--- config.mk ---
export PLATFORM = ihp-sg13g2
export DESIGN_NAME = instr_encoder_loader
export DESIGN_NICKNAME = d
export VERILOG_FILES = /design/src/rtl/isa_pkg.sv /design/src/rtl/instr_field_packer.sv /design/src/rtl/instr_encoder_loader.sv
export SDC_FILE = /design/constraint.sdc
export NUM_CORES = 1
export LEC_CHECK = 0
export ABC_AREA = 1
export ABC_CLOCK_PERIOD_IN_PS = 3400
export BUFFER_PORTS_ARGS = -buffer_cell sg13g2_buf_2
export CAP_MARGIN = 20
export CORE_UTILIZATION = 40
export CTS_BUF_LIST = sg13g2_buf_4 sg13g2_buf_8
export DETAILED_ROUTE_END_ITERATION = 12
export PLACE_DENSITY = 0.66
export SYNTH_ARGS = -nofsm -noshare
export SYNTH_HDL_FRONTEND = slang
export SYNTH_SLANG_ARGS = --single-unit
--- constraint.sdc ---
create_clock -name clk -period 3.4 [get_ports clk]
set_input_delay 0.68 -clock clk [delete_from_list [all_inputs] [get_ports clk]]
set_output_delay 0.68 -clock clk [all_outputs]
set_load 0.02 [all_outputs]
--- src/rtl/isa_pkg.sv ---
// Shared ISA definitions for the 24-bit instruction format.
// Used by both the encoder/loader and the decoder.
package isa_pkg;

    localparam int OP_W  = 4;
    localparam int REG_W = 4;
    localparam int HDR_W = OP_W + REG_W;

    localparam logic [OP_W-1:0] OP_ALU_ADD = 4'b0000;
    localparam logic [OP_W-1:0] OP_ALU_SUB = 4'b0001;
    localparam logic [OP_W-1:0] OP_ALU_AND = 4'b0010;
    localparam logic [OP_W-1:0] OP_ALU_OR  = 4'b0011;
    localparam logic [OP_W-1:0] OP_ALU_XOR = 4'b0100;
    localparam logic [OP_W-1:0] OP_ALU_SHL = 4'b0101;
    localparam logic [OP_W-1:0] OP_ALU_SHR = 4'b0110;
    localparam logic [OP_W-1:0] OP_ALU_MUL = 4'b0111;
    localparam logic [OP_W-1:0] OP_JMP     = 4'b1000;
    localparam logic [OP_W-1:0] OP_JCC     = 4'b1001;
    localparam logic [OP_W-1:0] OP_STORE   = 4'b1100;
    localparam logic [OP_W-1:0] OP_LOAD    = 4'b1101;
    localparam logic [OP_W-1:0] OP_MEM_PC  = 4'b1111;

    typedef enum logic [1:0] {
        IDLE,
        RUN,
        DONE,
        ERR
    } state_t;

    typedef enum logic [1:0] {
        ERR_NONE       = 2'b00,
        ERR_ILLEGAL_OP = 2'b01,
        ERR_IMM_OVF    = 2'b10,
        ERR_FULL       = 2'b11
    } err_code_t;

    // Every 0xxx opcode is an ALU op; the upper half is sparsely populated.
    function automatic logic is_legal_op(input logic [OP_W-1:0] op);
        case (op)
            OP_JMP, OP_JCC, OP_STORE, OP_LOAD, OP_MEM_PC: return 1'b1;
            default: return !op[OP_W-1];
        endcase
    endfunction

endpackage

--- src/rtl/instr_field_packer.sv ---
// Combinational packing of one field set into an instruction word,
// with opcode legality and immediate range checks.
module instr_field_packer
    import isa_pkg::*;
#(
    parameter int N            = 24,
    parameter int registerSize = 32
) (
    input  logic [OP_W-1:0]         opcode,
    input  logic [REG_W-1:0]        reg_sel,
    input  logic [registerSize-1:0] imm,
    output logic [N-1:0]            word,
    output logic                    ok,
    output err_code_t               code
);

    localparam int IMM_W = N - HDR_W;

    logic illegal;
    logic ovf;

    assign word    = {opcode, reg_sel, imm[IMM_W-1:0]};
    assign illegal = !is_legal_op(opcode);
    assign ovf     = |imm[registerSize-1:IMM_W];
    assign ok      = !illegal && !ovf;

    // An illegal opcode outranks an oversized immediate.
    always_comb begin
        code = ERR_NONE;
        if (illegal) begin
            code = ERR_ILLEGAL_OP;
        end else if (ovf) begin
            code = ERR_IMM_OVF;
        end
    end

endmodule

--- src/rtl/instr_encoder_loader.sv ---
// Streams validated, packed instructions into instruction memory,
// one word per cycle, reporting completion or the first error.
module instr_encoder_loader
    import isa_pkg::*;
#(
    parameter int N            = 24,
    parameter int registerSize = 32,
    parameter int DEPTH        = 256,
    parameter int AW           = $clog2(DEPTH)
) (
    input  logic                    clk,
    input  logic                    rst,
    input  logic                    start,
    input  logic                    in_valid,
    output logic                    in_ready,
    input  logic [OP_W-1:0]         in_opcode,
    input  logic [REG_W-1:0]        in_reg,
    input  logic [registerSize-1:0] in_imm,
    input  logic                    in_last,
    output logic                    imem_we,
    output logic [AW-1:0]           imem_addr,
    output logic [N-1:0]            imem_wdata,
    output logic                    busy,
    output logic                    done,
    output logic                    err,
    output logic [1:0]              err_code,
    output logic [AW:0]             word_count
);

    state_t    state;
    state_t    state_next;
    logic [N-1:0]  word;
    logic          ok;
    err_code_t     chk_code;
    logic [AW-1:0] addr;
    logic          accept;
    logic          good;
    logic          bad;
    logic          at_top;
    logic          restart;

    instr_field_packer #(
        .N            (N),
        .registerSize (registerSize)
    ) u_packer (
        .opcode  (in_opcode),
        .reg_sel (in_reg),
        .imm     (in_imm),
        .word    (word),
        .ok      (ok),
        .code    (chk_code)
    );

    assign accept  = in_valid && in_ready;
    assign good    = accept && ok;
    assign bad     = accept && !ok;
    assign at_top  = (addr == AW'(DEPTH - 1));
    assign restart = start && ((state == IDLE) || (state == ERR));
    assign busy    = (state != IDLE);

    always_ff @(posedge clk or posedge rst) begin
        if (rst) begin
            state <= IDLE;
        end else begin
            state <= state_next;
        end
    end

    always_comb begin
        state_next = state;
        in_ready   = 1'b0;
        unique case (state)
            IDLE: begin
                if (start) state_next = RUN;
            end
            RUN: begin
                in_ready = 1'b1;
                if (bad) begin
                    state_next = ERR;
                end else if (good && in_last) begin
                    state_next = DONE;
                end else if (good && at_top) begin
                    state_next = ERR;
                end
            end
            DONE: begin
                state_next = IDLE;
            end
            ERR: begin
                if (start) state_next = RUN;
            end
            default: begin
                state_next = IDLE;
            end
        endcase
    end

    // A full image still commits its final word; only a bad field set is dropped.
    always_ff @(posedge clk or posedge rst) begin
        if (rst) begin
            addr       <= '0;
            word_count <= '0;
            imem_we    <= 1'b0;
            imem_addr  <= '0;
            imem_wdata <= '0;
            done       <= 1'b0;
            err        <= 1'b0;
            err_code   <= ERR_NONE;
        end else begin
            imem_we <= good;
            done    <= good && in_last;
            if (good) begin
                imem_addr  <= addr;
                imem_wdata <= word;
                addr       <= addr + 1'b1;
                word_count <= word_count + 1'b1;
            end
            if (restart) begin
                addr       <= '0;
                word_count <= '0;
                err        <= 1'b0;
                err_code   <= ERR_NONE;
            end else if (bad) begin
                err      <= 1'b1;
                err_code <= chk_code;
            end else if (good && !in_last && at_top) begin
                err      <= 1'b1;
                err_code <= ERR_FULL;
            end
        end
    end

endmodule

--- ihp-sg13g2_excerpts/config.mk ---
# Some lines of ihp-sg13g2/config.mk
# The design's config.mk overrides what is set with ?=.
export DONT_USE_CELLS += \
sg13g2_lgcp_1 \
sg13g2_sighold \
sg13g2_slgcp_1 \
sg13g2_dfrbp_2
export IO_PLACER_V ?= Metal2
export IO_PLACER_H ?= Metal3
export MIN_ROUTING_LAYER    ?= Metal2
export MAX_ROUTING_LAYER    ?= Metal5
--- ihp-sg13g2_excerpts/tech.lef ---
# Some lines of ihp-sg13g2/lef/sg13g2_tech.lef
LAYER Metal2
  TYPE ROUTING ;
  DIRECTION VERTICAL ;
  PITCH 0.48 ;
  WIDTH 0.20 ;
END Metal2
LAYER Metal3
  TYPE ROUTING ;
  DIRECTION HORIZONTAL ;
  PITCH 0.42 ;
  WIDTH 0.20 ;
END Metal3
LAYER Metal4
  TYPE ROUTING ;
  DIRECTION VERTICAL ;
  PITCH 0.48 ;
  WIDTH 0.20 ;
END Metal4
LAYER Metal5
  TYPE ROUTING ;
  DIRECTION HORIZONTAL ;
  PITCH 0.42 ;
  WIDTH 0.20 ;
END Metal5
# Some lines of ihp-sg13g2/lef/sg13g2_stdcell.lef
SITE CoreSite
  CLASS CORE ;
  SIZE 0.48 BY 3.78 ;
END CoreSite
--- ihp-sg13g2_excerpts/setRC.tcl ---
# Some lines of ihp-sg13g2/setRC.tcl
# Resistance in kohm and capacitance in pF, per um of wire. Final timing uses extracted values instead.
set_layer_rc -layer Metal2 -resistance 2.53519E-03 -capacitance 1.69121E-04
set_layer_rc -layer Metal3 -resistance 1.54329E-03 -capacitance 1.82832E-04
set_layer_rc -layer Metal4 -resistance 6.31424E-04 -capacitance 1.66454E-04
set_layer_rc -layer Metal5 -resistance 6.84051E-04 -capacitance 8.57431E-05
set_wire_rc -signal -resistance 2.07259E-03 -capacitance 1.73072E-04
set_wire_rc -clock -resistance 2.48603E-03 -capacitance 1.44812E-04
--- ihp-sg13g2_excerpts/cells.lib ---
/* Parts of the Liberty data used for synthesis and timing (excerpt, values as in the source).
   Cells: for some kinds of gate, the type with the most instances after synthesis of the first run.
   Some cells of the worst setup path after layout of the first run are included. Some of that
   path's arcs have their delay table, in full. Other cells, attributes and tables are omitted. */
/* ihp-sg13g2/lib/sg13g2_stdcell_typ_1p20V_25C.lib */
library (sg13g2_stdcell_typ_1p20V_25C) {
  delay_model : table_lookup;
  capacitive_load_unit (1,pf);
  leakage_power_unit : "1pW";
  time_unit : "1ns";
  voltage_unit : "1V";
  input_threshold_pct_fall : 50;
  input_threshold_pct_rise : 50;
  nom_temperature : 25;
  nom_voltage : 1.2;
  output_threshold_pct_fall : 50;
  output_threshold_pct_rise : 50;
  slew_lower_threshold_pct_fall : 20;
  slew_lower_threshold_pct_rise : 20;
  slew_upper_threshold_pct_fall : 80;
  slew_upper_threshold_pct_rise : 80;
  operating_conditions (sg13g2_stdcell_typ_1p20V_25C) {
    process : 1;
    temperature : 25;
    voltage : 1.2;
  }
  lu_table_template (TIMING_DELAY_7x7ds1) {
    variable_1 : input_net_transition;
    variable_2 : total_output_net_capacitance;
  }
  cell (sg13g2_buf_2) {
    area : 9.072;
    pin (X) {
      direction : "output";
      function : "A";
      timing () {
        related_pin : "A";
        timing_sense : positive_unate;
        timing_type : combinational;
        cell_fall (TIMING_DELAY_7x7ds1) {
          index_1 ("0.0186, 0.0966, 0.174, 0.3294, 0.6408, 1.263, 2.5074");
          index_2 ("0.001, 0.0468, 0.078, 0.1296, 0.216, 0.36, 0.6");
          values ( \
            "0.0610477, 0.122568, 0.157706, 0.215185, 0.311077, 0.470558, 0.736255", \
            "0.0973287, 0.160149, 0.195372, 0.252816, 0.348678, 0.508213, 0.773823", \
            "0.121182, 0.185907, 0.221283, 0.278717, 0.374545, 0.533945, 0.799671", \
            "0.154834, 0.224317, 0.259635, 0.317004, 0.4127, 0.572011, 0.837483", \
            "0.200369, 0.278554, 0.314848, 0.371552, 0.466412, 0.625818, 0.890958", \
            "0.25536, 0.348347, 0.386094, 0.442896, 0.537948, 0.696205, 0.961124", \
            "0.323575, 0.436744, 0.478766, 0.539276, 0.635419, 0.794093, 1.05872" \
          );
        }
      }
    }
    pin (A) {
      direction : "input";
      capacitance : 0.00261926;
      rise_capacitance : 0.002663;
      fall_capacitance : 0.00257552;
    }
  }
  cell (sg13g2_dfrbpq_1) {
    area : 48.9888;
    cell_leakage_power : 510.516;
    pin (Q) {
      direction : "output";
      function : "IQ";
    }
    pin (CLK) {
      direction : "input";
      capacitance : 0.00276968;
      rise_capacitance : 0.00296935;
      fall_capacitance : 0.00253673;
    }
    pin (D) {
      direction : "input";
      capacitance : 0.00141962;
      rise_capacitance : 0.00140953;
      fall_capacitance : 0.00142972;
    }
    pin (RESET_B) {
      direction : "input";
      capacitance : 0.00508666;
      rise_capacitance : 0.00509659;
      fall_capacitance : 0.00507838;
    }
    ff (IQ,IQN) {
      clear : "RESET_B'";
      clocked_on : "CLK";
      next_state : "D";
    }
  }
  cell (sg13g2_mux2_1) {
    area : 18.144;
    cell_leakage_power : 246.339;
    pin (X) {
      direction : "output";
      function : "(!S*A0)+(S*A1)";
    }
    pin (A0) {
      direction : "input";
      capacitance : 0.00278055;
      rise_capacitance : 0.00282301;
      fall_capacitance : 0.00273808;
    }
    pin (A1) {
      direction : "input";
      capacitance : 0.00288461;
      rise_capacitance : 0.0029269;
      fall_capacitance : 0.00284232;
    }
    pin (S) {
      direction : "input";
      capacitance : 0.00505031;
      rise_capacitance : 0.00509659;
      fall_capacitance : 0.00500403;
    }
  }
  cell (sg13g2_nand2_1) {
    area : 7.2576;
    cell_leakage_power : 81.2456;
    pin (Y) {
      direction : "output";
      function : "!(A*B)";
      timing () {
        related_pin : "A";
        timing_sense : negative_unate;
        timing_type : combinational;
        cell_fall (TIMING_DELAY_7x7ds1) {
          index_1 ("0.0186, 0.0966, 0.174, 0.3294, 0.6408, 1.263, 2.5074");
          index_2 ("0.001, 0.0234, 0.039, 0.0648, 0.108, 0.18, 0.3");
          values ( \
            "0.0301493, 0.124142, 0.187883, 0.29313, 0.469409, 0.762919, 1.25192", \
            "0.0529312, 0.165599, 0.230177, 0.335584, 0.511926, 0.805905, 1.2946", \
            "0.0657727, 0.201198, 0.27019, 0.377409, 0.55381, 0.84744, 1.33675", \
            "0.083334, 0.257155, 0.338092, 0.455491, 0.636576, 0.930417, 1.41947", \
            "0.108238, 0.339725, 0.442995, 0.58445, 0.789091, 1.09727, 1.58804", \
            "0.142924, 0.458353, 0.594399, 0.778627, 1.03151, 1.38982, 1.91688", \
            "0.191579, 0.617376, 0.80621, 1.05328, 1.38733, 1.84044, 2.47157" \
          );
        }
      }
    }
    pin (A) {
      direction : "input";
      capacitance : 0.00288593;
      rise_capacitance : 0.00292764;
      fall_capacitance : 0.00284422;
    }
    pin (B) {
      direction : "input";
      capacitance : 0.00297812;
      rise_capacitance : 0.00309603;
      fall_capacitance : 0.0028602;
    }
  }
  cell (sg13g2_nor2_2) {
    area : 10.8864;
    pin (Y) {
      direction : "output";
      function : "!(A+B)";
      timing () {
        related_pin : "A";
        timing_sense : negative_unate;
        timing_type : combinational;
        cell_rise (TIMING_DELAY_7x7ds1) {
          index_1 ("0.0186, 0.0966, 0.174, 0.3294, 0.6408, 1.263, 2.5074");
          index_2 ("0.001, 0.0234, 0.039, 0.0648, 0.108, 0.18, 0.3");
          values ( \
            "0.0393946, 0.106203, 0.15156, 0.226241, 0.351065, 0.55913, 0.905332", \
            "0.0627281, 0.136898, 0.183051, 0.258155, 0.383367, 0.591488, 0.938075", \
            "0.0745904, 0.16073, 0.209575, 0.286174, 0.411712, 0.620061, 0.966714", \
            "0.0886413, 0.198483, 0.254663, 0.338018, 0.468399, 0.678387, 1.02547", \
            "0.103554, 0.253653, 0.325128, 0.424193, 0.570256, 0.792368, 1.14477", \
            "0.12346, 0.326083, 0.422011, 0.551189, 0.728166, 0.984079, 1.36435", \
            "0.151259, 0.4223, 0.551574, 0.725507, 0.961217, 1.27751, 1.72753" \
          );
        }
      }
    }
    pin (A) {
      direction : "input";
      capacitance : 0.00580332;
      rise_capacitance : 0.0057576;
      fall_capacitance : 0.00584904;
    }
    pin (B) {
      direction : "input";
      capacitance : 0.00560432;
      rise_capacitance : 0.00575112;
      fall_capacitance : 0.00545751;
    }
  }
}
### Word level (Yosys, flattened, before mapping)

Index checks and enable logic that the tools add are counted.

* bits in registers: 56
* word-level logic and storage cells: 63
* input bits: 45

* reduce and logical (&&, ||, !) cells: 22
* add/sub/neg operators: 2
* eq/ne operators: 11
* muxes and demuxes: 19

Operators by type and width (number)
* equality test 4 bit (second input constant): 5
* 2-to-1 mux 2 bit: 9
* 2-to-1 mux 9 bit: 2
* 2-to-1 mux 8 bit: 2
* OR reduction 16 bit: 1
* adder 9 x 1 -> 9 bit (second input constant): 1
* logical AND 1 bit: 9
* adder 8 x 1 -> 8 bit (second input constant): 1
* equality test 8 bit (second input constant): 1
* one-hot mux 2 bit (3 select lines): 1
* 2-to-1 mux 1 bit: 5
* OR reduction 5 bit: 1
* equality test 2 bit (second input constant): 2
* zero test 1 bit: 4
* inequality test 4 bit (second input constant): 1
* nonzero test 2 bit: 2
* nonzero test 3 bit: 1
* equality test 2 x 1 -> 1 bit (second input constant): 1
* zero test 2 bit: 1
* inequality test 2 x 1 -> 1 bit (second input constant): 1
* AND reduction 2 bit: 1
* OR reduction 2 bit: 1
* logical OR 1 bit: 1

### Depth between registers and ports, before layout

Gate-level depths: netlist of the first run.

* word-level depth: 10
* gate-level depth with buffers: 11

### Hierarchy

A second synthesis of the first run with hierarchy kept.

* cells, all modules: 260
* area total of the unflattened synthesis: 4692.0 um^2

By module, submodules not included
* instr_encoder_loader: area each 4320.1 um^2, seq. area each 2743.4 um^2, instances 1, cells each 217
* instr_field_packer: area each 372.0 um^2, seq. area each 0.0 um^2, instances 1, cells each 43

### Worst setup path before layout of the first run

OpenSTA, ideal clock, no wires.

* kind: input to register
* from: input in_imm[18]
* to: register imem_addr[4]
* required time: 3278 ps
* arrival: 1420 ps
* cell stages on the path: 7
* path slack: 1858 ps
* library setup time: 122 ps
* buffers on the path: 2
* cells stage by stage: nor2_1 and2_1 nand2_1 nor3_2 buf_8 buf_2 mux2_1

* longest elaborated chain between the ends: 4

Ends and longest elaborated chain
* start: declaration: line instr_encoder_loader.sv:18 `input logic [registerSize-1:0] in_imm,`
* OR reduction 16 bit: line instr_field_packer.sv:24 `assign ovf = |imm[registerSize-1:IMM_W];`
* zero test 1 bit: line instr_field_packer.sv:25 `assign ok = !illegal && !ovf;`
* logical AND 1 bit: line instr_field_packer.sv:25
* logical AND 1 bit: line instr_encoder_loader.sv:55 `assign good = accept && ok;`
* end signal: assignment: line instr_encoder_loader.sv:113 `imem_addr <= addr;`
* end: declaration: line instr_encoder_loader.sv:21 `output logic [AW-1:0] imem_addr,`

No other way between the ends.
A chain may end at the register's enable or synchronous reset.

### Final worst setup path of the first run

* from: input in_imm[27]
* to: register imem_wdata[2]

* longest elaborated chain between the ends: 4

Ends and longest elaborated chain
* OR reduction 16 bit: line instr_field_packer.sv:24
* zero test 1 bit: line instr_field_packer.sv:25
* logical AND 1 bit: line instr_field_packer.sv:25
* logical AND 1 bit: line instr_encoder_loader.sv:55
* end signal: assignment: line instr_encoder_loader.sv:114 `imem_wdata <= word;`
* end: declaration: line instr_encoder_loader.sv:22 `output logic [N-1:0] imem_wdata,`

No other way between the ends.

### The excerpt's cells in the synthesized netlist of the first run

Cells by type
* dfrbpq_1: number 56, area 2743.4 um^2
* mux2_1: number 26, area 471.7 um^2
* nand2_1: number 25, area 181.4 um^2
* nor2_2: number 6, area 65.3 um^2
* buf_2: number 4, area 36.3 um^2
* types not in the excerpt (20): number 113, area 1016.1 um^2
* all cells: number 230, area 4514.2 um^2

### Cell delays on the worst setup path of the routed design of the first run

Extracted parasitics: loads include the wires, and delays are computed at the effective capacitance, not at the whole load.

* kind: input to register
* input arrival: 0.6800 ns

Arcs
* buf_2: timing arc A -> X, edges fall -> fall, input wire delay 0.0000 ns, input transition 0.0001 ns, fanout 1, output load 0.0073 pF, arc delay 0.0608 ns
* nor2_2: timing arc A -> Y, edges fall -> rise, input wire delay 0.0001 ns, input transition 0.0236 ns, fanout 1, output load 0.0049 pF, arc delay 0.0526 ns
* nand2_1: timing arc A -> Y, edges rise -> fall, input wire delay 0.0000 ns, input transition 0.0379 ns, fanout 1, output load 0.0068 pF, arc delay 0.0612 ns
* nor2_2: timing arc A -> Y, edges fall -> rise, input wire delay 0.0000 ns, input transition 0.0516 ns, fanout 2, output load 0.0098 pF, arc delay 0.0768 ns
* nand2_1: timing arc A -> Y, edges rise -> fall, input wire delay 0.0001 ns, input transition 0.0610 ns, fanout 1, output load 0.0058 pF, arc delay 0.0649 ns
* nor3_2: timing arc C -> Y, edges fall -> rise, input wire delay 0.0000 ns, input transition 0.0504 ns, fanout 7, output load 0.0277 pF, arc delay 0.1776 ns
* buf_1: timing arc A -> X, edges rise -> rise, input wire delay 0.0004 ns, input transition 0.2025 ns, fanout 8, output load 0.0437 pF, arc delay 0.2327 ns
* buf_1: timing arc A -> X, edges rise -> rise, input wire delay 0.0007 ns, input transition 0.1834 ns, fanout 6, output load 0.0243 pF, arc delay 0.1750 ns
* buf_1: timing arc A -> X, edges rise -> rise, input wire delay 0.0004 ns, input transition 0.1060 ns, fanout 8, output load 0.0383 pF, arc delay 0.1932 ns
* mux2_1: timing arc S -> X, edges rise -> fall, input wire delay 0.0004 ns, input transition 0.1613 ns, fanout 1, output load 0.0046 pF, arc delay 0.2004 ns

* arrival: 1.9776 ns
* required time: 3.5182 ns
* path slack: 1.5407 ns

==> results of run 1 <==
-- area by class of cell --
type / instances / area share
Clock buffer: 9 / 0.0238
Multi-Input combinational cell: 143 / 0.277
Inverter: 23 / 0.0241
Sequential cell: 56 / 0.499
Timing Repair Buffer: 110 / 0.176
-- final timing paths --
kind / startpoint / end / slack, ns / cells past startpoint
worst max-delay path: in_imm[27] / imem_wdata[2] / 1.54 / 10
worst min-delay path: err_code[0] / err_code[0] / 0.30 / 2
worst max register to register: state[0] / imem_wdata[2] / 1.85 / 8
worst min register to register: err_code[0] / err_code[0] / 0.30 / 2
max in group asynchronous: rst / word_count[0] / 1.91 / 5
min in group asynchronous: rst / imem_wdata[7] / 0.77 / 2
-- cells in the mapped netlist, types with 4 or more instances --
master	count	share of area
nor2_2	6	0.014
nor3_1	6	0.012
o21ai_1	8	0.016
inv_1	21	0.025
mux2_1	26	0.10
nand4_1	4	0.0096
nor2b_1	4	0.0080
nor2_1	21	0.034
nand3_1	10	0.020
nor3_2	4	0.014
dfrbpq_1	56	0.61
buf_2	4	0.0080
nand2_1	25	0.040
a21oi_1	17	0.034
-- flip-flops by register name, indices dropped and copies added, names as in the netlist --
register / cells
err_code: 2
done: 1
word_count: 9
addr: 8
imem_we: 1
state: 2
err: 1
imem_addr: 8
imem_wdata: 24
-- where the power goes --
| part | switching [W] | total (W) | internal (W) |
|---|---|---|---|
| clock network | 0.000131 | 0.000229 | 0.0000977 |
| registers | 0.0000149 | 0.000945 | 0.000930 |
| logic | 0.000114 | 0.000185 | 0.0000713 |
-- worst max-delay path: cells and delay by family --
kind                   cells  cell delay, ns
multiplexers               1            0.20
AND/OR/NAND/NOR            5            0.43
buffers and inverters      4            0.66
-- layer usage --
metal / track usage / wire [µm] / vias up / share of wire
Metal5: 0 / 0 / - / 0
Metal3: 0.0917 / 3640 / 9 / 0.43
Metal4: 0 / 55 / 0 / 0.0065
Metal2: 0.157 / 4730 / 810 / 0.56
Metal1: - / - / 1024 / -
-- metrics by stage --
stage	hold slack, ns	std cells
4_1_cts	0.310	341
5_1_grt	0.328	341
3_5_place_dp	0.298	332
3_3_place_gp	0.289	332
6_report	0.304	341
2_1_floorplan	0.280	230
-- logic make-up after synthesis --
logic type / Yosys count / share of synthesized area
AND/OR/NAND/NOR: 88 / 0.170
AO/OA/AOI/OAI: 27 / 0.0563
buffers and inverters: 31 / 0.0547
multiplexers: 26 / 0.105
XOR/XNOR: 2 / 0.00643
flip-flops: 56 / 0.608
==> key figures, run 1 <==
Power
  – Tot Pwr: 0.00136 W
  – Leakage power: 354 nW
  – Maximum VDD drop: 2510 µV
  – Power Density: 247 nW/µm²

Detailed routing
  – Vias per cell: 5.40
  – Final wirelength: 8430 µm
  – Vias: 1843
  – Iteration-0 DRC Markers: 87
  – Post-route ant nets: 0
  – DRC: 0
  – Drt pass-1 iters: 5
  – Drt wl/cell: 24.7 µm

Yosys
  – Most used DFF post-synth: dfrbpq_1
  – Yosys reg bits: 56
  – Syn nets: 275
  – Sequential area share after synthesis: 0.608
  – Synth Cell Area: 4510 µm²
  – Syn Inst Count: 230
  – Syn avg cell area: 19.6 µm²
  – Yosys warning total: 1
  – Synth cell types: 25

Clock network
  – CTS tree: built
  – Reg clk slew, reported paths: 0.05 ns
  – H-tree Lvls: 3
  – Worst skew pair latency: 0.23 ns
  – PostCTS Resize Cnt: 0
  – Number of setup buffers added after CTS: 0
  – Hold Buf Count CTS: 0
  – Clk root buf: buf_4
  – CTS Buf Count: 9
  – Clk sinks: 56
  – Clock Path Buffers: 2

Critical path
  – Slowest cell on the critical path: buf_1
  – Critical path type: in2reg
  – Critical path's most frequent cell: buf_1
  – CP Cell Sequence: buf_2 -> nor2_2 -> nand2_1 -> nor2_2 -> nand2_1 -> nor3_2 -> buf_1 -> buf_1 -> buf_1 -> mux2_1
  – CP Max Fanout: 8
  – Crit end category: register
  – Largest stage delay, worst path: 0.23 ns
  – Arrival time worst endpoint: 1.98 ns
  – Crit path required time: 3.52 ns
  – CP Launch Type: input pin

Global routing
  – Antenna violations before repair: 0
  – Vias in the first global route: 2008
  – First-pass GRT wire length: 13200 µm
  – Largest net degree at the start of global routing: 9
  – Total global routing overflow: 0
  – GRT Total Usage: 0.0604

STA
  – TNS Setup: 0 ns
  – Min Tclk post-route: 1.86 ns
  – Max frequency: 538 MHz
  – Slew @ Worst Pin: 0.245 ns
  – Count of final hold-check violations: 0
  – Final worst setup slack: 1.54 ns
  – RSZ-0062 raised after global routing: no
  – Final setup violating endpoints: 0
  – Final Max Slew Viols: 0
  – Max-fanout violation count: 0
  – Final worst-path cycle share: 0.547
  – Slew HR: 0.902
  – Worst Skew: 0.00419 ns

Final layout
  – Most frequent cells in the layout: buf_2 (92), dfrbpq_1 (56), mux2_1 (26), nand2_1 (25)
  – Sequential Area: 2740 µm²
  – Number of diodes: 0
  – Most common cell after layout, fill and taps aside: buf_2
  – Footprint of the multi-input gates: 1520 µm²
  – Cell area after layout: 5500 µm²
  – Fin nets: 388
  – Layout area overhead: 21.7%
  – Share of cells above drive strength 1: 0.337
  – Final design utilization: 0.510
  – FILL cells: 633

Floorplan
  – Row cnt: 27
  – Die W: 141 µm
  – Die height: 141 µm
  – Io pins: 93
  – # Taps: 0
  – Die footprint: 19900 µm²
  – Core area: 10800 µm²
  – Initial Util: 0.419

Placed design
  – RePlAce Congestion: 0.572
  – HPWL after detailed placement: 6780 µm
  – I/O Buffers: 92
  – Place WS: 1.27 ns
  – Placed cell area: 5370 µm²

Outcome
  – Run status: finished, final reports clean

Run
  – Max-Cap Viols: 0

Worst hold path
  – Worst Hold Class: reg2reg
(Power assumes the default switching activity.)
==> run 2: changes to the inputs <==
ABC_AREA = 0   (was 1)
ABC_CLOCK_PERIOD_IN_PS = 1900   (was 3400)
clock period = 1.9 ns   (was 3.4 ns; I/O delays follow)
==> run 2 against run 1 <==
  * Register-to-register slack worse by 1.2 ns
  * Clock-buffer cell count unchanged
  * Die area is 1.9% higher
  * Flip-flop and latch count did not move
  * Total power increased by 57%
  * Clock power up 79%
  * Clock skew down 0.0016 ns
  * Sequential share of layout area down 0.20 points
  * Worst setup slack lost 1.0 ns
  * Non-clock buffer count increased by 4
  * Sequential power increased by 70%
  * Via count decreased by 5.8%
==> key figures, run 2 <==
Run
  – Max-Cap Viols: 0 (unchanged)

Critical path
  – Crit path required time: 2.02 ns (-1.50 ns)
  – Slowest cell on the critical path: nand4_1
  – Critical path type: in2reg
  – Critical path's most frequent cell: buf_2
  – Arrival time worst endpoint: 1.53 ns (-0.45 ns)
  – CP Cell Sequence: buf_2 -> nor4_2 -> nand4_1 -> nor3_2 -> buf_2 -> buf_1 -> mux2_1
  – Cell family with most CP delay: simple AND/OR/NAND/NOR gates
  – Crit path buffers/inverters: 3 (-1)
  – Capturing point of the worst reg2reg path: err_code[0]
  – CP Max Fanout: 8 (unchanged)
  – Largest stage delay, worst path: 0.22 ns (about the same)
  – CP Launch Type: input pin
  – Worst R2R Path Depth: 6 (-2)
  – Worst R2R Start: state[1]
  – Reg2reg setup slack: 0.62 ns (-1.23 ns)
  – Crit end category: register

Clock network
  – CTS tree: built
  – Number of setup buffers added after CTS: 0 (unchanged)
  – Reg clk slew, reported paths: 0.05 ns (about the same)
  – Hold Buf Count CTS: 0 (unchanged)
  – Worst skew pair latency: 0.23 ns (about the same)
  – Clk root buf: buf_4
  – H-tree Lvls: 3 (unchanged)
  – PostCTS Resize Cnt: 0 (unchanged)
  – Clock Path Buffers: 2 (unchanged)
  – CTS Buf Count: 9 (unchanged)
  – Clk sinks: 56 (unchanged)

Global routing
  – GRT Total Usage: 0.0582 (-0.00215)
  – Metal3 Resource Use GR: 0.0898 (-0.00187)
  – Vias in the first global route: 1934 (-3.7%)
  – Gr busiest metal: Metal2
  – Antenna violations before repair: 0 (unchanged)
  – Metal4 usage: 0 (unchanged)
  – Grt Metal2 use: 0.150 (-0.00758)
  – First-pass GRT wire length: 13100 µm (-0.76%)
  – Total global routing overflow: 0 (unchanged)
  – Largest net degree at the start of global routing: 9 (unchanged)

Detailed routing
  – Iteration-0 DRC Markers: 96 (+10%)
  – Vias per cell: 5.53 (+2.4%)
  – Drt wl/cell: 27.2 µm (+9.9%)
  – DRC: 0 (unchanged)
  – Post-route ant nets: 0 (unchanged)
  – Vias: 1737 (-5.8%)
  – Final wirelength: 8530 µm (+1.2%)
  – Drt pass-1 iters: 4 (-1)

Floorplan
  – Die height: 143 µm (+0.96%)
  – Row cnt: 28 (+3.7%)
  – Core area: 11300 µm² (+5.1%)
  – # Taps: 0 (unchanged)
  – Initial Util: 0.409 (-0.0101)
  – Io pins: 93 (unchanged)
  – Die W: 143 µm (+0.96%)
  – Die footprint: 20300 µm² (+1.9%)

Power
  – Tot Pwr: 0.00214 W (+57%)
  – Leakage power: 390 nW (+10%)
  – Power Density: 388 nW/µm² (+57%)
  – Maximum VDD drop: 4200 µV (+67%)

Yosys
  – Syn nets: 247 (-10%)
  – Yosys top cell by area: dfrbpq_1
  – Syn Inst Count: 202 (-12%)
  – Syn avg cell area: 22.9 µm² (+17%)
  – Most frequent cells after synthesis: dfrbpq_1 (56), mux2_1 (30), nor2_1 (21)
  – Largest cells by area after synthesis: dfrbpq_1 (59%), mux2_1 (12%), xor2_1 (4.1%)
  – Synth Cell Area: 4630 µm² (+2.6%)
  – Yosys reg bits: 56 (unchanged)
  – Most used DFF post-synth: dfrbpq_1
  – Area fraction of the dominant cell type after synthesis: 0.592 (-0.0152)
  – Yosys warning total: 1 (unchanged)
  – Count leader, synth: dfrbpq_1
  – Sequential area share after synthesis: 0.592 (-0.0152)
  – Synth cell types: 27 (+8.0%)

Final layout
  – Cell area after layout: 5520 µm² (+0.40%)
  – Share of cells above drive strength 1: 0.357 (+0.0194)
  – Regs by FF count: imem_wdata x24, word_count x9
  – Most common cell after layout, fill and taps aside: buf_2
  – Max reg flops: 24 (unchanged)
  – Most frequent cells in the layout: buf_2 (96), dfrbpq_1 (56), mux2_1 (30), nor2_1 (21), buf_1 (18)
  – Number of diodes: 0 (unchanged)
  – Layout area overhead: 19.2%
  – Fin nets: 361 (-7.0%)
  – FILL cells: 665 (+5.1%)
  – Reg with most FFs: imem_wdata

Worst hold path
  – Hold Crit Depth: 2 (unchanged)
  – Worst Hold Class: in2reg
  – Hold endpoint: state[1]
  – Hold_sp: start

STA
  – RSZ-0062 raised after global routing: no
  – Count of final hold-check violations: 0 (unchanged)
  – Max frequency: 712 MHz
  – Slew HR: 0.882 (-0.0204)
  – Final setup violating endpoints: 0 (unchanged)
  – Max-fanout violation count: 0 (unchanged)
  – Min Tclk post-route: 1.40 ns
  – Slew @ Worst Pin: 0.296 ns (+0.0511 ns)
  – Final Max Slew Viols: 0 (unchanged)
  – Final worst-path cycle share: 0.739
  – Worst Skew: 0.00263 ns (-0.00156 ns)
  – TNS Setup: 0 ns (unchanged)

Outcome
  – Run status: finished, final reports clean

Placed design
  – I/O Buffers: 92 (unchanged)
  – Placed cell area: 5390 µm² (+0.41%)
  – HPWL after detailed placement: 6950 µm (+2.4%)
  – RePlAce Congestion: 0.465 (-19%)
## run 2: changes by cell type in the layout (fill, tap and decap cells not counted), sizes merged, moves of 4 or more
cell,previous run,this run
xor2,2,13
nor2,27,21
nand4,4,12
buf,119,123
nand3,10,6
mux2,26,31
a21oi,17,3
nand2,27,7
inv,23,6
nor4,0,6
## run 2: how the worst max path moves through the flow
| stage | to | from | depth (start not counted) |
|---|---|---|---|
| after CTS | imem_wdata[0] | in_imm[23] | 7 |
| final | imem_wdata[5] | in_imm[23] | 7 |
| after detailed placement | imem_wdata[3] | in_imm[23] | 7 |
| after floorplan | addr[0] | rst | 1 |
| after global placement | imem_wdata[7] | in_imm[23] | 7 |
| after global routing | imem_wdata[0] | in_imm[23] | 7 |
## run 2: cell type report
type	count	area, µm²	share of cell area
flip-flops and latches	56	2740	0.497
multi-input cells	129	1610	0.292
repair buffers	114	1000	0.182
clock buffers	9	131	0.0237
inverters	6	32.7	0.00592
## run 2: through the flow
| step | setup WS [ns] | cells | utilization | hold slack, ns |
|---|---|---|---|---|
| 6_report | 0.495 | 314 | 0.487 | 0.302 |
| 4_1_cts | 0.492 | 314 | 0.487 | 0.291 |
| 5_1_grt | 0.391 | 314 | 0.487 | 0.282 |
| 2_1_floorplan | 0.331 | 202 | - | 0.288 |
| 3_5_place_dp | 0.238 | 305 | 0.475 | 0.307 |
| 3_3_place_gp | 0.263 | 305 | 0.475 | 0.302 |
## run 2: report_power, final
part           total (W)  internal (W)  switching, W
Sequential       0.00161       0.00160    0.00000698
Combinational   0.000121     0.0000508     0.0000697
Clock           0.000411      0.000175      0.000236
Total            0.00214       0.00183      0.000312
## run 2: worst register-to-register path: stages (launching register included)
cell      delay (ns)
dfrbpq_1        0.21
nand3b_1        0.17
buf_1           0.16
buf_1           0.12
nor4_1          0.27
nor3_1          0.11
nor3_1          0.10
## run 2: cell families (layout without fill, tap and decap cells)
kind of cell           after synthesis  count (layout)  share of synthesized area
AO/OA/AOI/OAI                        8               8                     0.0157
XOR/XNOR                            16              16                     0.0502
buffers and inverters               17             129                     0.0600
flip-flops                          56              56                      0.592
multiplexers                        31              31                      0.122
AND/OR/NAND/NOR                     74              74                      0.160
## run 2: metal layers
layer | wire, µm | part of all wire
Metal5 | 0 | 0
Metal4 | 43 | 0.0050
Metal3 | 3480 | 0.41
Metal2 | 5000 | 0.59
==> run 3: changes to the inputs <==
ABC_CLOCK_PERIOD_IN_PS = 1400   (was 1900)
clock period = 1.4 ns   (was 1.9 ns; I/O delays follow)
==> run 3 against run 2 <==
  * Critical path depth fell by 1
  * Critical path type is now reg2reg
  * Clock power is 36% higher
  * Global-route usage up 0.13 points
  * First-iteration DRC count decreased by 28%
  * Critical endpoint is now word_count[6]
  * Non-clock buffer count up 6
==> key figures, run 3 (synthesis results as in run 2) <==
STA
  – Max-fanout violation count: 0 (unchanged)
  – Max frequency: 869 MHz
  – Final worst-path cycle share: 0.822
  – TNS Setup: 0 ns (unchanged)
  – Slew @ Worst Pin: 0.302 ns (+0.00587 ns)
  – Slew HR: 0.880 (-0.00234)
  – Final setup violating endpoints: 0 (unchanged)
  – Final worst setup slack: 0.249 ns (-0.247 ns)
  – Count of final hold-check violations: 0 (unchanged)
  – Min Tclk post-route: 1.15 ns
  – Final Max Slew Viols: 0 (unchanged)
  – RSZ-0062 raised after global routing: no
  – Worst Skew: 0.00314 ns (+0.000505 ns)

Critical path
  – Crit path required time: 1.51 ns (-0.51 ns)
  – Crit path buffers/inverters: 1 (-2)
  – Crit end category: register
  – CP Cell Sequence: nand3b_1 -> buf_2 -> nor3_2 -> nand4_1 -> xor2_1 -> nor2_1
  – Crit path from: state[1]
  – Critical path type: reg2reg
  – Largest stage delay, worst path: 0.21 ns (about the same)
  – CP Launch Type: register
  – Arrival time worst endpoint: 1.26 ns (-0.27 ns)
  – Cell family with most CP delay: simple AND/OR/NAND/NOR gates
  – Worst R2R Start: state[1]
  – CP Max Fanout: 7 (-1)
  – Slowest cell on the critical path: dfrbpq_1

Floorplan
  – Die height: 143 µm (unchanged)
  – Row cnt: 28 (unchanged)
  – Core area: 11300 µm² (unchanged)
  – Io pins: 93 (unchanged)
  – Initial Util: 0.409 (unchanged)
  – Die W: 143 µm (unchanged)
  – # Taps: 0 (unchanged)
  – Die footprint: 20300 µm² (unchanged)

Outcome
  – Run status: finished, final reports clean

Clock network
  – Clk root buf: buf_4
  – PostCTS Resize Cnt: 0 (unchanged)
  – Number of setup buffers added after CTS: 0 (unchanged)
  – H-tree Lvls: 3 (unchanged)
  – Hold Buf Count CTS: 0 (unchanged)
  – Clk sinks: 56 (unchanged)
  – CTS tree: built
  – Reg clk slew, reported paths: 0.05 ns (about the same)
  – CTS Buf Count: 9 (unchanged)
  – Worst skew pair latency: 0.23 ns (about the same)
  – Clock Path Buffers: 2 (unchanged)

Placed design
  – Place WS: 0.0127 ns (-0.225 ns)
  – Placed cell count: 311 (+2.0%)
  – I/O Buffers: 92 (unchanged)
  – RePlAce Congestion: 0.472 (+1.5%)
  – HPWL after detailed placement: 6970 µm (+0.36%)

Final layout
  – Reg with most FFs: imem_wdata
  – Share of cells above drive strength 1: 0.378 (+0.0214)
  – FILL cells: 654 (-1.7%)
  – Final Non-Filler Cells: 320 (+1.9%)
  – Number of diodes: 0 (unchanged)
  – Most frequent cells in the layout: buf_2 (98), dfrbpq_1 (56), mux2_1 (30), nor2_1 (21), buf_1 (16)
  – Regs by FF count: imem_wdata x24, word_count x9
  – Fin nets: 367 (+1.7%)
  – Layout area overhead: 22.1%
  – Most common cell after layout, fill and taps aside: buf_2
  – Max reg flops: 24 (unchanged)

Global routing
  – Largest net degree at the start of global routing: 9 (unchanged)
  – First-pass GRT wire length: 13300 µm (+1.4%)
  – Total global routing overflow: 0 (unchanged)
  – GRT Total Usage: 0.0595 (+0.00126)
  – Vias in the first global route: 1984 (+2.6%)
  – Antenna violations before repair: 0 (unchanged)

Detailed routing
  – Final wirelength: 8630 µm (+1.2%)
  – Drt wl/cell: 27.0 µm (-0.67%)
  – Post-route ant nets: 0 (unchanged)
  – Drt pass-1 iters: 4 (unchanged)
  – Vias per cell: 5.57 (+0.72%)
  – DRC: 0 (unchanged)
  – Vias: 1783 (+2.6%)
  – Iteration-0 DRC Markers: 69 (-28%)

Power
  – Power Density: 515 nW/µm² (+33%)
  – Leakage power: 385 nW (-1.1%)
  – Maximum VDD drop: 3640 µV (-13%)

Worst hold path
  – Worst Hold Class: in2reg
  – Hold_sp: start

Run
  – Max-Cap Viols: 0 (unchanged)
run 3: area by class of cell:
type	count	area (µm²)	share of cell area
Sequential cell	56	2740	0.485
Multi-Input combinational cell	129	1610	0.285
Timing Repair Buffer	120	1140	0.201
Clock buffer	9	131	0.0231
Inverter	6	34.5	0.00610
run 3: worst reg2reg max path, stage delays in order, from the launching register on:
cell      delay [ns]
dfrbpq_1        0.21
nand3b_1        0.12
buf_2           0.14
nor3_2          0.20
nand4_1         0.18
xor2_1          0.13
nor2_1          0.06
run 3: final timing paths:
kind | to | slack [ns] | depth (start not counted)
setup / recovery | word_count[6] | 0.25 | 6
hold / removal | state[1] | 0.21 | 2
setup reg to reg | word_count[6] | 0.25 | 6
hold reg to reg | imem_wdata[3] | 0.32 | 1
max in group asynchronous | imem_wdata[18] | 0.70 | 4
min in group asynchronous | imem_addr[7] | 0.31 | 2
run 3: metrics by stage:
| stage | hold WS (ns) | cell area (µm²) | power (W) | util |
|---|---|---|---|---|
| after detailed placement | 0.309 | 5520 | 0.00239 | 0.488 |
| final | 0.208 | 5660 | 0.00291 | 0.499 |
| after floorplan | 0.288 | 4630 | 0.00229 | - |
| after CTS | 0.195 | 5660 | 0.00294 | 0.499 |
| after global placement | 0.289 | 5520 | 0.00238 | 0.488 |
| after global routing | 0.184 | 5660 | 0.00301 | 0.499 |
run 3: where the power goes:
| part | switching [W] | internal (W) |
|---|---|---|
| logic | 0.0000954 | 0.0000733 |
| registers | 0.0000102 | 0.00217 |
| clock network | 0.000320 | 0.000237 |
run 3: layer usage:
metal	GRT usage	wire (µm)	vias to the layer above
Metal5	0	0	-
Metal3	0.0883	3550	10
Metal1	-	-	985
Metal2	0.158	5040	788
Metal4	0	42	0
